**src/rtl/raid_cmd_scheduler_if.sv**
```systemverilog
// Command, disk-health and backend handshake bundle for raid_cmd_scheduler.
// The master modport drives commands and completions; the slave is the scheduler.
interface raid_cmd_scheduler_if #(
  parameter int unsigned DATA_W    = 16,
  parameter int unsigned ADDR_W    = 8,
  parameter int unsigned NUM_DISKS = 3,
  parameter int unsigned QDEPTH    = 4
);
  localparam int unsigned CNT_W = $clog2(QDEPTH) + 1;

  logic                 cmd_valid;
  logic                 cmd_op;
  logic [DATA_W-1:0]    cmd_data;
  logic [ADDR_W-1:0]    cmd_addr;
  logic                 cmd_ready;
  logic [NUM_DISKS-1:0] disk_stat;
  logic                 wr_done;
  logic                 rd_done;
  logic                 raid_done;
  logic                 wr_en_out;
  logic                 rd_en_out;
  logic [DATA_W-1:0]    write_data_out;
  logic [ADDR_W-1:0]    address_out;
  logic                 raid_start;
  logic [NUM_DISKS-1:0] disk_stat_out;
  logic                 busy;
  logic                 timeout_err;
  logic [CNT_W-1:0]     q_count;

  modport master (
    output cmd_valid, cmd_op, cmd_data, cmd_addr, disk_stat, wr_done, rd_done, raid_done,
    input  cmd_ready, wr_en_out, rd_en_out, write_data_out, address_out, raid_start,
           disk_stat_out, busy, timeout_err, q_count
  );

  modport slave (
    input  cmd_valid, cmd_op, cmd_data, cmd_addr, disk_stat, wr_done, rd_done, raid_done,
    output cmd_ready, wr_en_out, rd_en_out, write_data_out, address_out, raid_start,
           disk_stat_out, busy, timeout_err, q_count
  );
endinterface

```
**src/rtl/raid_cmd_scheduler.sv**
```systemverilog
// Queued front-end scheduler: FIFO of write/read commands, disk-health changes take
// priority, one backend operation in flight at a time with a watchdog.
module raid_cmd_scheduler #(
  parameter int unsigned DATA_W    = 16,
  parameter int unsigned ADDR_W    = 8,
  parameter int unsigned NUM_DISKS = 3,
  parameter int unsigned QDEPTH    = 4,
  parameter int unsigned TIMEOUT   = 255
) (
  input logic                 clk,
  input logic                 reset,
  raid_cmd_scheduler_if.slave bus
);
  localparam int unsigned PTR_W = $clog2(QDEPTH);
  localparam int unsigned CNT_W = PTR_W + 1;
  localparam int unsigned ENT_W = 1 + DATA_W + ADDR_W;
  localparam int unsigned WD_W  = $clog2(TIMEOUT + 1);

  typedef enum logic [1:0] {StIdle, StWrite, StRead, StRaid} state_e;

  logic [ENT_W-1:0]  fifo_mem [QDEPTH];
  logic [PTR_W-1:0]  wr_ptr_q, rd_ptr_q;
  logic [CNT_W-1:0]  count_q;
  logic              push, pop, fifo_empty;
  logic              head_op;
  logic [DATA_W-1:0] head_data;
  logic [ADDR_W-1:0] head_addr;

  state_e               state_q, state_d;
  logic [WD_W-1:0]      wd_q, wd_d;
  logic [NUM_DISKS-1:0] disk_stat_r, dstat_out_q, dstat_out_d;
  logic [DATA_W-1:0]    wdata_q, wdata_d;
  logic [ADDR_W-1:0]    addr_q, addr_d;
  logic                 wr_en_q, wr_en_d, rd_en_q, rd_en_d;
  logic                 raid_start_q, raid_start_d, timeout_q, timeout_d;
  logic                 raid_req, done_match;

  assign bus.cmd_ready = (count_q != CNT_W'(QDEPTH));
  assign fifo_empty    = (count_q == '0);
  assign push          = bus.cmd_valid && bus.cmd_ready;
  assign {head_op, head_data, head_addr} = fifo_mem[rd_ptr_q];
  assign raid_req      = (disk_stat_r != dstat_out_q);

  // No bypass: the FSM only ever sees registered FIFO contents.
  always_ff @(posedge clk or posedge reset) begin
    if (reset) begin
      for (int i = 0; i < int'(QDEPTH); i++) fifo_mem[i] <= '0;
      wr_ptr_q <= '0;
      rd_ptr_q <= '0;
      count_q  <= '0;
    end else begin
      if (push) begin
        fifo_mem[wr_ptr_q] <= {bus.cmd_op, bus.cmd_data, bus.cmd_addr};
        wr_ptr_q           <= wr_ptr_q + PTR_W'(1);
      end
      if (pop) rd_ptr_q <= rd_ptr_q + PTR_W'(1);
      if (push && !pop)      count_q <= count_q + CNT_W'(1);
      else if (pop && !push) count_q <= count_q - CNT_W'(1);
    end
  end

  always_comb begin
    unique case (state_q)
      StWrite: done_match = bus.wr_done;
      StRead:  done_match = bus.rd_done;
      StRaid:  done_match = bus.raid_done;
      default: done_match = 1'b0;
    endcase
  end

  always_comb begin
    state_d      = state_q;
    wd_d         = wd_q;
    dstat_out_d  = dstat_out_q;
    wdata_d      = wdata_q;
    addr_d       = addr_q;
    wr_en_d      = 1'b0;
    rd_en_d      = 1'b0;
    raid_start_d = 1'b0;
    timeout_d    = 1'b0;
    pop          = 1'b0;

    if (state_q == StIdle) begin
      if (raid_req) begin
        state_d      = StRaid;
        dstat_out_d  = disk_stat_r;
        raid_start_d = 1'b1;
        wd_d         = '0;
      end else if (!fifo_empty) begin
        pop    = 1'b1;
        addr_d = head_addr;
        wd_d   = '0;
        if (head_op) begin
          state_d = StRead;
          rd_en_d = 1'b1;
        end else begin
          state_d = StWrite;
          wr_en_d = 1'b1;
          wdata_d = head_data;
        end
      end
    end else begin
      // wd_q == 0 marks the issue-pulse cycle, where a done is not yet honoured.
      if (done_match && (wd_q != '0)) begin
        state_d = StIdle;
      end else if (wd_q == WD_W'(TIMEOUT - 1)) begin
        state_d   = StIdle;
        timeout_d = 1'b1;
      end else begin
        wd_d = wd_q + WD_W'(1);
      end
    end
  end

  always_ff @(posedge clk or posedge reset) begin
    if (reset) begin
      state_q      <= StIdle;
      wd_q         <= '0;
      disk_stat_r  <= '1;
      dstat_out_q  <= '1;
      wdata_q      <= '0;
      addr_q       <= '0;
      wr_en_q      <= 1'b0;
      rd_en_q      <= 1'b0;
      raid_start_q <= 1'b0;
      timeout_q    <= 1'b0;
    end else begin
      state_q      <= state_d;
      wd_q         <= wd_d;
      disk_stat_r  <= bus.disk_stat;
      dstat_out_q  <= dstat_out_d;
      wdata_q      <= wdata_d;
      addr_q       <= addr_d;
      wr_en_q      <= wr_en_d;
      rd_en_q      <= rd_en_d;
      raid_start_q <= raid_start_d;
      timeout_q    <= timeout_d;
    end
  end

  assign bus.wr_en_out      = wr_en_q;
  assign bus.rd_en_out      = rd_en_q;
  assign bus.write_data_out = wdata_q;
  assign bus.address_out    = addr_q;
  assign bus.raid_start     = raid_start_q;
  assign bus.disk_stat_out  = dstat_out_q;
  assign bus.busy           = (state_q != StIdle);
  assign bus.timeout_err    = timeout_q;
  assign bus.q_count        = count_q;
endmodule

```
**src/flat_wrapper.sv**
```systemverilog
// flat-port wrapper written by rule: the top's interface ports become plain ports
module raid_cmd_scheduler_flat 
#(
  parameter int unsigned DATA_W    = 16,
  parameter int unsigned ADDR_W    = 8,
  parameter int unsigned NUM_DISKS = 3,
  parameter int unsigned QDEPTH    = 4,
  parameter int unsigned TIMEOUT   = 255
)
  (clk, reset, bus_cmd_valid, bus_cmd_op, bus_cmd_data, bus_cmd_addr, bus_disk_stat, bus_wr_done, bus_rd_done, bus_raid_done, bus_cmd_ready, bus_wr_en_out, bus_rd_en_out, bus_write_data_out, bus_address_out, bus_raid_start, bus_disk_stat_out, bus_busy, bus_timeout_err, bus_q_count);
  raid_cmd_scheduler_if #(.DATA_W(DATA_W), .ADDR_W(ADDR_W), .NUM_DISKS(NUM_DISKS), .QDEPTH(QDEPTH)) bus_i ();
  input logic clk;
  input logic reset;
  input wire logic [$bits(bus_i.cmd_valid)-1:0] bus_cmd_valid;
  input wire logic [$bits(bus_i.cmd_op)-1:0] bus_cmd_op;
  input wire logic [$bits(bus_i.cmd_data)-1:0] bus_cmd_data;
  input wire logic [$bits(bus_i.cmd_addr)-1:0] bus_cmd_addr;
  input wire logic [$bits(bus_i.disk_stat)-1:0] bus_disk_stat;
  input wire logic [$bits(bus_i.wr_done)-1:0] bus_wr_done;
  input wire logic [$bits(bus_i.rd_done)-1:0] bus_rd_done;
  input wire logic [$bits(bus_i.raid_done)-1:0] bus_raid_done;
  output wire logic [$bits(bus_i.cmd_ready)-1:0] bus_cmd_ready;
  output wire logic [$bits(bus_i.wr_en_out)-1:0] bus_wr_en_out;
  output wire logic [$bits(bus_i.rd_en_out)-1:0] bus_rd_en_out;
  output wire logic [$bits(bus_i.write_data_out)-1:0] bus_write_data_out;
  output wire logic [$bits(bus_i.address_out)-1:0] bus_address_out;
  output wire logic [$bits(bus_i.raid_start)-1:0] bus_raid_start;
  output wire logic [$bits(bus_i.disk_stat_out)-1:0] bus_disk_stat_out;
  output wire logic [$bits(bus_i.busy)-1:0] bus_busy;
  output wire logic [$bits(bus_i.timeout_err)-1:0] bus_timeout_err;
  output wire logic [$bits(bus_i.q_count)-1:0] bus_q_count;
  assign bus_i.cmd_valid = bus_cmd_valid;
  assign bus_i.cmd_op = bus_cmd_op;
  assign bus_i.cmd_data = bus_cmd_data;
  assign bus_i.cmd_addr = bus_cmd_addr;
  assign bus_i.disk_stat = bus_disk_stat;
  assign bus_i.wr_done = bus_wr_done;
  assign bus_i.rd_done = bus_rd_done;
  assign bus_i.raid_done = bus_raid_done;
  assign bus_cmd_ready = bus_i.cmd_ready;
  assign bus_wr_en_out = bus_i.wr_en_out;
  assign bus_rd_en_out = bus_i.rd_en_out;
  assign bus_write_data_out = bus_i.write_data_out;
  assign bus_address_out = bus_i.address_out;
  assign bus_raid_start = bus_i.raid_start;
  assign bus_disk_stat_out = bus_i.disk_stat_out;
  assign bus_busy = bus_i.busy;
  assign bus_timeout_err = bus_i.timeout_err;
  assign bus_q_count = bus_i.q_count;
  raid_cmd_scheduler #(.DATA_W(DATA_W), .ADDR_W(ADDR_W), .NUM_DISKS(NUM_DISKS), .QDEPTH(QDEPTH), .TIMEOUT(TIMEOUT)) u_core (.clk(clk), .reset(reset), .bus(bus_i));
endmodule
```
**config.mk**
```make
export PLATFORM = ihp-sg13g2
export DESIGN_NAME = raid_cmd_scheduler_flat
export DESIGN_NICKNAME = d
export VERILOG_FILES = /design/src/rtl/raid_cmd_scheduler_if.sv /design/src/rtl/raid_cmd_scheduler.sv /design/src/flat_wrapper.sv
export SDC_FILE = /design/constraint.sdc
export NUM_CORES = 1
export LEC_CHECK = 0
export BUFFER_PORTS_ARGS = -buffer_cell sg13g2_buf_1
export CAP_MARGIN = 20
export CORE_MARGIN = 25
export CORE_UTILIZATION = 55
export CTS_CLUSTER_SIZE = 5
export DETAILED_ROUTE_END_ITERATION = 7
export PLACE_DENSITY_LB_ADDON = 0.3
export SYNTH_ARGS = -nofsm -noshare
export SYNTH_HDL_FRONTEND = slang
export SYNTH_SLANG_ARGS = --single-unit
```
**constraint.sdc**
```tcl
create_clock -name clk -period 5.7 [get_ports clk]
set_input_delay 0.285 -clock clk [delete_from_list [all_inputs] [get_ports clk]]
set_output_delay 0.285 -clock clk [all_outputs]
set_load 0.01 [all_outputs]
```
; ---- Word level (Yosys, flattened, before mapping)
; Index checks and enable logic that the tools add are counted.
[totals]
regBits = 151
out_inout_bits = 36
elab_cells = 93
[classes]
add_sub_neg = 5
order_cmp = 3
n_eq_ne = 9
muxes = 36
bitwise_logic = 5
n_reduce_logical = 18
[op_table]
columns = cell, count
row1 = 100-bit bitwise mux, 1
row2 = 25-bit 2-to-1 mux, 3
row3 = 25-bit binary-select mux with 2-bit select, 1
row4 = 25-bit demux with 2-bit select, 1
row5 = 8-bit 2-to-1 mux, 5
row6 = 1-bit 2-to-1 mux, 16
row7 = 2-bit 2-to-1 mux, 6
row8 = 8-bit by 1-bit adder with 8-bit output (second input constant), 1
row9 = 8-bit == test (second input constant), 1
row10 = 8-bit nonzero test, 1
row11 = 3-bit >= comparator (second input constant), 2
row12 = 3-bit 2-to-1 mux, 2
row13 = 3-bit inequality test (second input constant), 2
row14 = 2-bit inverter with 3-bit output, 2
row15 = 3-bit AND reduction, 2
row16 = 1-bit logical AND, 5
row17 = 2-bit by 1-bit adder with 2-bit output (second input constant), 2
row18 = 2-bit == test (second input constant), 2
row19 = 2-bit by 1-bit inequality test with 1-bit output (second input constant), 2
row20 = 2-bit AND reduction, 2
row21 = 4-bit AND reduction, 1
row22 = 2-bit nonzero test, 2
row23 = 3-bit by 1-bit adder with 3-bit output (second input constant), 1
row24 = 3-bit logical NOT, 1
row25 = other kinds (9), 12

; ---- Depth between registers and ports, before layout
; Gate-level depths: netlist of the first run.
[logic_depth]
word_depth = 8
depth_mapped = 8
ltp_nobuf = 5

; ---- Least setup slack after synthesis of the first run
; Ideal clock, no wire load.
[synth_timing]
path_type = register to register
from = register u_core.rd_ptr_q[0]
to = register u_core.wdata_q[0], in the netlist u_core.bus.write_data_out[0]
setup_ns = 0.122
arrival_time_ns = 1.027
t_required_ns = 5.578
slack_ns = 4.551
path_stages_with_launch = 7
n_path_buf = 3
path_cell_list = dfrbpq_1 buf_4 mux4_1 nor3_2 buf_8 buf_16 mux2_1
[synth_between]
elab_chain_len = 6
[synth_rtl]
columns = item, line
row1 = start: declaration, raid_cmd_scheduler.sv:22  ; logic [PTR_W-1:0] wr_ptr_q, rd_ptr_q;
row2 = start signal: assignment, raid_cmd_scheduler.sv:56  ; if (pop) rd_ptr_q <= rd_ptr_q + PTR_W'(1);
row3 = 2-bit inverter with 3-bit output (implied by the code) *, raid_cmd_scheduler.sv:41  ; assign {head_op, head_data, head_addr} = fifo_mem[rd_ptr_q];
row4 = 25-bit binary-select mux with 2-bit select *, raid_cmd_scheduler.sv:41
row5 = 25-bit 2-to-1 mux (implied by the code) * (2 in series), raid_cmd_scheduler.sv:41
row6 = 1-bit inverter (no line), --
row7 = 4-bit AND reduction (no line), --
row8 = end signal: assignment, raid_cmd_scheduler.sv:132  ; wdata_q <= wdata_d;
row9 = end: declaration, raid_cmd_scheduler.sv:32  ; logic [DATA_W-1:0] wdata_q, wdata_d;
; Every way passes the cells marked *; elsewhere a longest branch is shown, timed or not. The select of a mux whose other input is x is not followed.
; A chain may end at the register's enable or synchronous reset.

; ---- Final worst setup path of the first run
[layout_timing]
from = register u_core.count_q[1], in the netlist u_core.bus.q_count[1]
to = register u_core.fifo_mem[68] in the netlist's numbering
[layout_between]
elab_chain_len = 2
[layout_rtl]
columns = item, line
row1 = start: declaration, raid_cmd_scheduler.sv:23  ; logic [CNT_W-1:0] count_q;
row2 = start signal: assignment, raid_cmd_scheduler.sv:57  ; if (push && !pop) count_q <= count_q + CNT_W'(1);
row3 = start signal: assignment, raid_cmd_scheduler.sv:58  ; else if (pop && !push) count_q <= count_q - CNT_W'(1);
row4 = 3-bit inequality test, raid_cmd_scheduler.sv:38  ; assign bus.cmd_ready = (count_q != CNT_W'(QDEPTH));
row5 = 1-bit logical AND, raid_cmd_scheduler.sv:40  ; assign push = bus.cmd_valid && bus.cmd_ready;
row6 = end signal: indexed assignment, raid_cmd_scheduler.sv:53  ; fifo_mem[wr_ptr_q] <= {bus.cmd_op, bus.cmd_data, bus.cmd_addr};
row7 = end: declaration, raid_cmd_scheduler.sv:21  ; logic [ENT_W-1:0] fifo_mem [QDEPTH];
; Every way passes these cells.

==> reports/metrics.csv, run 1 <==
metric,value,unit
cp.arrival,2.36,ns
top_level_ports,70,
die_area,39400,µm²
dr_drc_count,0,
holdWs,0.145,ns
dr_wl_metal3,8470,µm
place_inst,527,
area_growth_from_synthesis_to_layout,16.6,%
dp_hpwl,14200,µm
synth.yosys.warnings,1,
cts.clk_slew.worst_paths,0.03,ns
worstPathRequired,5.94,ns
metal2_length,11000,µm
synthesis.area_per_instance,27.6,µm²
fanout_violations,1,
unrepaired_setup_endpoints_after_global_routing,false,
yosysTopAreaCell,sg13g2_dfrbpq_1,
htree_num_levels,5,
setup-tns-final,0,ns
tapcell.inserted,0,
cts-buffers-inserted,49,
initial_utilization,57.2,%
ctsLongestPathBuffers,3,
placement.cell_area,12600,µm²
post-synth-top-area-fraction,60.9,%
hold_viol_final,0,
final_cell_mix,"sg13g2_dfrbpq_1, sg13g2_mux2_1, sg13g2_buf_1, sg13g2_buf_8, sg13g2_mux4_1",
total_number_of_placement_rows,38,
metal4WireLength,128,µm
max_clock_freq,472,MHz
chipWidth,199,µm
failed_checks,max-fanout violations,
worst_slew_margin_rel,82.3,%
worst-path-max-fanout,8,
highest_signal_layer,Metal4,
numPortBuffers,69,
final_net_count,615,
worstMarginPinSlew,0.445,ns
globalRouteTotalUtil,6.82,%
mostFrequentLayoutCell,sg13g2_dfrbpq_1,
multi_input_logic_area,4220,µm²
final_design_area_no_fill,14200,µm²
antenna_left,0,
detailedRoute.firstIterationViolations,222,
syn-num-nets,474,
finalCritPeriodShare,37.1,%
layoutNonFillerInstCount,588,
ctsResizeCount,0,
final_layout_size_suffix_gt1_share,10.0,%
vias_per_instance,6.59,
finalWorstPathRequiredPeriod,2.12,ns
grt_antenna_before_repair,0,
vias_in_the_first_global_route,4321,
static_power_due_to_leakage,567,nW
avgRoutedWirePerCell,33.3,µm
clock_tree_from_tritoncts,built,
share_of_the_yosys_chip_area_belonging_to_registers,60.9,%
clk-insertion-delay-late,0.37,ns
n_fill_cell,888,
setup_viol,0,
layout_setup_ws,3.58,ns
timing.clock.skew,0.0109,ns
core_area,21200,µm²
grt_start_max_net_pins,17,
grt_pass1_wl,30700,µm
power_per_cell_area,315,nW/µm²
clock-sinks,151,
worst_hold_path_type,in2reg,
detailroute.via_count,3876,
post_synth_num_cell_types,34,
outcome,"complete, but fails checks",
ctsRootBufferMaster,sg13g2_buf_8,
firstDrtPassIters,4,
power.ir.vdd_worst,2.16,mV
post-cts-setup-buffer-count,0,
pre_cts_ws,3.52,ns
maxSlewViolCount,0,
die_h,199,µm
postSynth.topFlopCell,sg13g2_dfrbpq_1,
crit_path_start_kind,register,
ys_seq_elements,151,
synthTopCellsByArea,"sg13g2_dfrbpq_1, sg13g2_mux2_1, sg13g2_mux4_1",
criticalPathCategory,reg2reg,
post_synth_instance_area,12100,µm²
overflow,0,
setup.worst_path.end_class,register,
totalWireLength,19600,µm
maxCapViolations,0,
layout.area.seq,7400,µm²
n_antenna_cell,0,
routabilityCongestion,0.497,
cells_after_synth,440,
==> metal layers <==
layer | track usage, % | vias up
Metal1 | - | 2036
Metal2 | 17.5 | 1809
Metal3 | 10.5 | 31
Metal4 | 0 | 0
Metal5 | 0 | -
==> cells by family (layout without fill, tap and decap cells) <==
group | count (synthesis) | count (layout) | share of synthesized area, %
buf+inv | 47 | 195 | 4.39
compound gates | 28 | 28 | 2.52
flops | 151 | 151 | 60.9
xor+xnor | 13 | 13 | 1.55
mux | 151 | 151 | 26.7
simple gates | 50 | 50 | 3.91
==> state kept, by name, indices dropped and copies added (netlist names) <==
| name | cells |
|---|---|
| u_core.bus.timeout_err | 1 |
| u_core.bus.address_out | 8 |
| u_core.rd_ptr_q | 2 |
| u_core.state_q | 2 |
| u_core.bus.disk_stat_out | 3 |
| u_core.bus.rd_en_out | 1 |
| u_core.disk_stat_r | 3 |
| u_core.bus.write_data_out | 16 |
| u_core.wd_q | 8 |
| u_core.bus.raid_start | 1 |
| u_core.fifo_mem | 100 |
| u_core.bus.q_count | 3 |
| u_core.wr_ptr_q | 2 |
| u_core.bus.wr_en_out | 1 |
==> per-stage QoR <==
stage / total power [mW] / utilization (%)
floorplan: 3.08 / -
global placement: 3.25 / 59.1
detailed placement: 3.28 / 59.1
CTS: 4.49 / 66.5
global route: 4.64 / 66.7
finish: 4.46 / 66.7
==> critical path, stage by stage (launching register included) <==
cell	delay, ns
sg13g2_dfrbpq_1	0.25
sg13g2_nor2_1	0.10
sg13g2_a21oi_2	0.16
sg13g2_nand2_1	0.13
sg13g2_nor2_1	0.30
sg13g2_buf_1	0.27
sg13g2_buf_1	0.29
sg13g2_buf_1	0.29
sg13g2_mux2_1	0.22
==> area by class of cell <==
type / instances / share of cell area, %
inverters: 15 / 0.577
multi-input cells: 242 / 29.8
flip-flops and latches: 151 / 52.2
clock buffers: 49 / 10.6
repair buffers: 122 / 6.44
clock inverters: 9 / 0.346
==> report_power, final <==
part	switching, mW	internal (mW)
Clock	0.360	0.836
Sequential	0.186	2.11
Combinational	0.380	0.594
Total	0.926	3.54
==> worst paths after layout <==
path / start / endpoint / slack (ns) / depth (start not counted)
max: u_core.bus.q_count[1] / u_core.fifo_mem[68] / 3.58 / 8
min: bus_cmd_data[5] / u_core.fifo_mem[63] / 0.14 / 2
max reg2reg: u_core.bus.q_count[1] / u_core.fifo_mem[68] / 3.58 / 8
min reg2reg: u_core.disk_stat_r[1] / u_core.bus.disk_stat_out[1] / 0.30 / 2
max in group asynchronous: reset / u_core.fifo_mem[79] / 4.10 / 8
min in group asynchronous: reset / u_core.disk_stat_r[0] / 0.20 / 2
==> cell usage after synthesis (all sizes together), types with 2 or more instances <==
| master | count |
|---|---|
| and2 | 3 |
| nand3 | 6 |
| and4 | 3 |
| o21ai | 8 |
| a21o | 5 |
| nor3 | 4 |
| nand2 | 9 |
| a21oi | 9 |
| xor2 | 2 |
| mux4 | 25 |
| xnor2 | 11 |
| nor4 | 3 |
| nor2 | 12 |
| a221oi | 5 |
| dfrbpq | 151 |
| buf | 32 |
| mux2 | 126 |
| nand4 | 3 |
| nor2b | 3 |
| inv | 15 |
| nand2b | 2 |
==> what timing repair did <==
action,4_1_cts,5_1_grt
hold buffers,0,3
hold endpoints to repair,0,3
endpoints found under the setup margin,0,0
No activity file was read; power rests on OpenSTA's default activity.
==> run 2, diff against run 1 <==
==> constraint.sdc (replaced) <==
create_clock -name clk -period 2.2 [get_ports clk]
set_input_delay 0.11 -clock clk [delete_from_list [all_inputs] [get_ports clk]]
set_output_delay 0.11 -clock clk [all_outputs]
set_load 0.01 [all_outputs]
==> reports/metrics.csv, run 2 (synthesis results as in run 1) <==
metric,value,unit,change
clock_tree_from_tritoncts,built,,
initial_utilization,57.2,%,unchanged
cp.arrival,1.91,ns,-0.45 ns
tapcell.inserted,0,,unchanged
finalCritPeriodShare,75.8,%,+39 points
finalWorstPathRequiredPeriod,1.67,ns,-0.450 ns
worst_hold_path_type,in2reg,,
largest_reg_flops,100,,unchanged
crit_path_start_kind,register,,
die_area,39400,µm²,unchanged
max_clock_freq,600,MHz,+27%
avgRoutedWirePerCell,33.9,µm,+1.7%
criticalPathCategory,reg2reg,,
hold_buffer_count_at_cts,28,,+28
grt_start_max_net_pins,17,,unchanged
ctsLongestPathBuffers,3,,unchanged
antenna_left,0,,unchanged
static_power_due_to_leakage,549,nW,-3.1%
dp_hpwl,14900,µm,+5.5%
ctsRootBufferMaster,sg13g2_buf_8,,
final_layout_size_suffix_gt1_share,10.2,%,+0.19 points
area_growth_from_synthesis_to_layout,20.2,%,
final_cell_mix,"sg13g2_dfrbpq_1, sg13g2_mux2_1, sg13g2_buf_1, sg13g2_buf_8, sg13g2_dlygate4sd3_1",,
hold_viol_final,0,,unchanged
top_level_ports,70,,unchanged
die_h,199,µm,unchanged
grt_antenna_before_repair,0,,unchanged
core_area,21200,µm²,unchanged
failed_checks,max-fanout violations,,
maxSlewViolCount,0,,unchanged
cts.clk_slew.worst_paths,0.02,ns,about the same
power_per_cell_area,797,nW/µm²,+150%
seq_power_share,51.1,%,-0.3 points
clk-insertion-delay-late,0.37,ns,about the same
setup.worst_path.end_class,register,,
setup-tns-final,0,ns,unchanged
grt_pass1_wl,32600,µm,+6.1%
fanout_violations,1,,unchanged
dr_drc_count,0,,unchanged
routabilityCongestion,0.502,,+0.95%
detailedRoute.firstIterationViolations,156,,-30%
chipWidth,199,µm,unchanged
timing.clock.skew,0.0109,ns,+0.0000532 ns
power.ir.vdd_worst,5.25,mV,+140%
totalWireLength,20900,µm,+6.6%
internal-power,9.19,mW,+160%
worst-path-max-fanout,8,,unchanged
vias_in_the_first_global_route,4535,,+5.0%
clock-sinks,151,,unchanged
detailroute.via_count,4091,,+5.5%
final_util,68.7,%,+2.1 points
total_number_of_placement_rows,38,,unchanged
outcome,"complete, but fails checks",,
power_frac_clock,26.6,%,-0.2 points
final_net_count,643,,+4.6%
setup_viol,0,,unchanged
worstMarginPinSlew,0.511,ns,+0.0659 ns
htree_num_levels,5,,unchanged
maxCapViolations,0,,unchanged
globalRouteTotalUtil,7.30,%,+0.48 points
n_antenna_cell,0,,unchanged
cts-buffers-inserted,49,,unchanged
mostFrequentLayoutCell,sg13g2_dfrbpq_1,,
layout_setup_ws,0.533,ns,-3.05 ns
worstPathRequired,2.44,ns,-3.50 ns
worst_slew_margin_rel,79.6,%,-2.6 points
vias_per_instance,6.64,,+0.75%
firstDrtPassIters,4,,unchanged
pre_cts_ws,0.548,ns,-2.98 ns
numPortBuffers,69,,unchanged
ctsResizeCount,0,,unchanged
fin_total_pwr,11.6,mW,+160%
final_design_area_no_fill,14600,µm²,+3.1%
unrepaired_setup_endpoints_after_global_routing,false,,
placement.cell_area,12600,µm²,+0.23%
switchingPower,2.45,mW,+160%
pwr-share-comb,22.3,%,+0.5 points
sw_frac_of_total,21.1,%,+0.32 points
post-cts-setup-buffer-count,0,,unchanged
overflow,0,,unchanged
largest-register,u_core.fifo_mem,,
run 2: path summary, 6_finish.rpt:
kind,from,end,slack (ns),depth (start not counted)
setup / recovery,u_core.bus.q_count[1],u_core.fifo_mem[73],0.53,6
hold / removal,bus_cmd_op,u_core.fifo_mem[24],0.01,2
setup reg to reg,u_core.bus.q_count[1],u_core.fifo_mem[73],0.53,6
hold reg to reg,u_core.disk_stat_r[2],u_core.bus.disk_stat_out[2],0.30,2
max in group asynchronous,reset,u_core.fifo_mem[41],1.07,6
min in group asynchronous,reset,u_core.fifo_mem[68],0.37,3
run 2: final cells by class:
| class | count | area, µm² |
|---|---|---|
| multi-input combinational | 242 | 4220 |
| sequential | 151 | 7400 |
| clock inverter | 9 | 49.0 |
| inverter | 15 | 83.5 |
| fill | 846 | 6640 |
| timing repair buffer | 150 | 1350 |
| clock buffer | 49 | 1500 |
run 2: layer usage:
metal | routed length, µm | global-route usage, %
Metal2 | 11300 | 18.5
Metal3 | 9060 | 11.4
Metal4 | 469 | 0.124
Metal5 | 0 | 0
run 2: worst max-delay path, cell delays in order, from the launching register on:
cell and delay, ns:
sg13g2_dfrbpq_1 0.25, sg13g2_nor2_1 0.09, sg13g2_a21oi_2 0.15, sg13g2_nand2_1 0.11, sg13g2_nor2_1 0.37, sg13g2_buf_1 0.34, sg13g2_mux2_1 0.23
run 2: stage by stage:
step	hold WS [ns]	instances
final	0.0119	616
after global routing	0.00160	616
after CTS	0.00230	616
after detailed placement	0.219	530
after global placement	0.217	530
after floorplan	0.161	440
run 2: power groups by stage:
stage               clock network (mW)  logic [mW]  registers [mW]
detailed placement                   0        2.57            5.98
finish                            3.10        2.59            5.95
floorplan                            0        2.14            5.82
global route                      3.26        2.82            6.06
CTS                               3.12        2.63            5.96
global placement                     0        2.50            5.94
==> run 3, diff against run 2 <==
==> constraint.sdc (replaced) <==
create_clock -name clk -period 1.6 [get_ports clk]
set_input_delay 0.08 -clock clk [delete_from_list [all_inputs] [get_ports clk]]
set_output_delay 0.08 -clock clk [all_outputs]
set_load 0.01 [all_outputs]
==> reports/metrics.csv, run 3 (synthesis results as in run 1) <==
metric,value,unit,change
outcome,"complete, but fails checks",,
failed_checks,max-fanout violations,,
initial_utilization,57.2,%,unchanged
numPortBuffers,69,,unchanged
tapcell.inserted,0,,unchanged
firstDrtPassIters,6,,+2
clock-sinks,151,,unchanged
htree_num_levels,5,,unchanged
hold_viol_final,0,,unchanged
ctsRootBufferMaster,sg13g2_buf_8,,
timing.hold.worst_path_depth,4,,+2
ctsResizeCount,0,,unchanged
maxCapViolations,0,,unchanged
pre_cts_ws,0.155,ns,-0.393 ns
totalWireLength,20200,µm,-3.0%
area_growth_from_synthesis_to_layout,21.5,%,
final_design_area_no_fill,14800,µm²,+1.1%
criticalPathCategory,reg2reg,,
hold_buffer_count_at_cts,28,,unchanged
post-cts-setup-buffer-count,0,,unchanged
vias_in_the_first_global_route,4533,,-0.044%
core_area,21200,µm²,unchanged
dr_wl_metal3,9080,µm,+0.24%
globalRouteTotalUtil,7.11,%,-0.19 points
finalCritPeriodShare,90.2,%,+14 points
fanout_violations,1,,unchanged
vias_per_instance,6.42,,-3.4%
slowest_delay,0.29,ns,-0.08 ns
timing.clock.skew,0.00443,ns,-0.00652 ns
grt_antenna_before_repair,0,,unchanged
cp.arrival,1.69,ns,-0.22 ns
overflow,0,,unchanged
largest-register,u_core.fifo_mem,,
maxSlewViolCount,0,,unchanged
die_area,39400,µm²,unchanged
mostFrequentLayoutCell,sg13g2_dfrbpq_1,,
chipWidth,199,µm,unchanged
n_antenna_cell,0,,unchanged
grt_pass1_wl,32000,µm,-2.0%
total_number_of_placement_rows,38,,unchanged
final_layout_size_suffix_gt1_share,11.9,%,+1.7 points
final_cell_mix,"sg13g2_dfrbpq_1, sg13g2_mux2_1, sg13g2_buf_1, sg13g2_buf_8, sg13g2_dlygate4sd3_1",,
setup_viol,0,,unchanged
worst-r2r-cell-count,6,,unchanged
clock_tree_from_tritoncts,built,,
metal2_length,10900,µm,-3.9%
die_h,199,µm,unchanged
avgRoutedWirePerCell,32.2,µm,-5.0%
n_fill_cell,848,,+0.24%
setup-tns-final,0,ns,unchanged
routabilityCongestion,0.507,,+1.0%
top_level_ports,70,,unchanged
grt_start_max_net_pins,17,,unchanged
worst_hold_path_type,in2reg,,
crit_path_start_kind,register,,
detailroute.via_count,4036,,-1.3%
final_net_count,656,,+2.0%
power.ir.vdd_worst,9.48,mV,+81%
static_power_due_to_leakage,542,nW,-1.3%
dr_drc_count,0,,unchanged
max_clock_freq,693,MHz,+16%
worst-path-max-fanout,8,,unchanged
detailedRoute.firstIterationViolations,152,,-2.6%
dp_hpwl,14600,µm,-2.0%
worstMarginPinSlew,0.363,ns,-0.148 ns
metal4WireLength,267,µm,-43%
antenna_left,0,,unchanged
worst_slew_margin_rel,85.5,%,+5.9 points
worstPathRequired,1.84,ns,-0.60 ns
final_util,69.5,%,+0.78 points
layout_setup_ws,0.157,ns,-0.376 ns
ctsLongestPathBuffers,3,,unchanged
cts.clk_slew.worst_paths,0.03,ns,about the same
finalWorstPathRequiredPeriod,1.44,ns,-0.224 ns
setup.worst_path.end_class,register,,
power_per_cell_area,1080,nW/µm²,+36%
cts-buffers-inserted,49,,unchanged
timing.critical_path.cells,nor2_1 > a21oi_2 > nand2_1 > nor2_1 > buf_4 > mux2_1,,
largest_reg_flops,100,,unchanged
clk-insertion-delay-late,0.37,ns,about the same
placement.cell_area,12800,µm²,+1.3%
unrepaired_setup_endpoints_after_global_routing,false,,
highest_signal_layer,Metal4,,
cp_slowest_cell,sg13g2_nor2_1,,
path_common_cell,sg13g2_nor2_1,,
[run 3: cell types whose count changed in the layout (fill, tap and decap cells not counted)]
cell,change
sg13g2_buf_2,+7
sg13g2_inv_4,+1
sg13g2_buf_1,+1
sg13g2_buf_4,+3
sg13g2_inv_2,-1
sg13g2_buf_8,+2
[run 3: metrics by stage]
stage,hold WS (ns),total power [mW],std cells
after floorplan,0.131,10.9,440
after CTS,0.00153,16.1,629
after global routing,0.0325,16.7,629
final,0.0303,16.0,629
after detailed placement,0.189,11.8,543
after global placement,0.190,11.6,543
[run 3: worst paths after layout]
path	from	end	slack [ns]
max in group asynchronous	reset	u_core.bus.address_out[7]	1.06
setup reg to reg	u_core.bus.q_count[1]	u_core.fifo_mem[53]	0.16
hold reg to reg	u_core.disk_stat_r[1]	u_core.bus.disk_stat_out[1]	0.29
hold / removal	bus_cmd_valid	u_core.wr_ptr_q[0]	0.03
setup / recovery	u_core.bus.q_count[1]	u_core.fifo_mem[53]	0.16
min in group asynchronous	reset	u_core.bus.rd_en_out	0.12
[run 3: critical path, delay by kind of cell (launching register included)]
family	cells	cell delay (ns)
compound gates	1	0.16
simple gates	3	0.49
mux	1	0.18
flops	1	0.25
buf+inv	1	0.25
[run 3: metal layers]
layer,vias up,track usage [%]
Metal4,0,0
Metal2,1878,17.7
Metal1,2112,-
Metal5,-,0
Metal3,46,11.4
[run 3: area by class of cell]
type,instances,area (µm²),share of cell area (%)
clock buffers,49,1500,10.2
clock inverters,9,49.0,0.332
inverters,15,87.1,0.590
multi-input cells,242,4220,28.6
flip-flops and latches,151,7400,50.1
repair buffers,163,1510,10.2
[run 3: report_power, final]
part	switching [mW]	total, mW	internal, mW
Clock	1.28	4.26	2.98
Combinational	1.37	3.58	2.21
Sequential	0.663	8.17	7.50
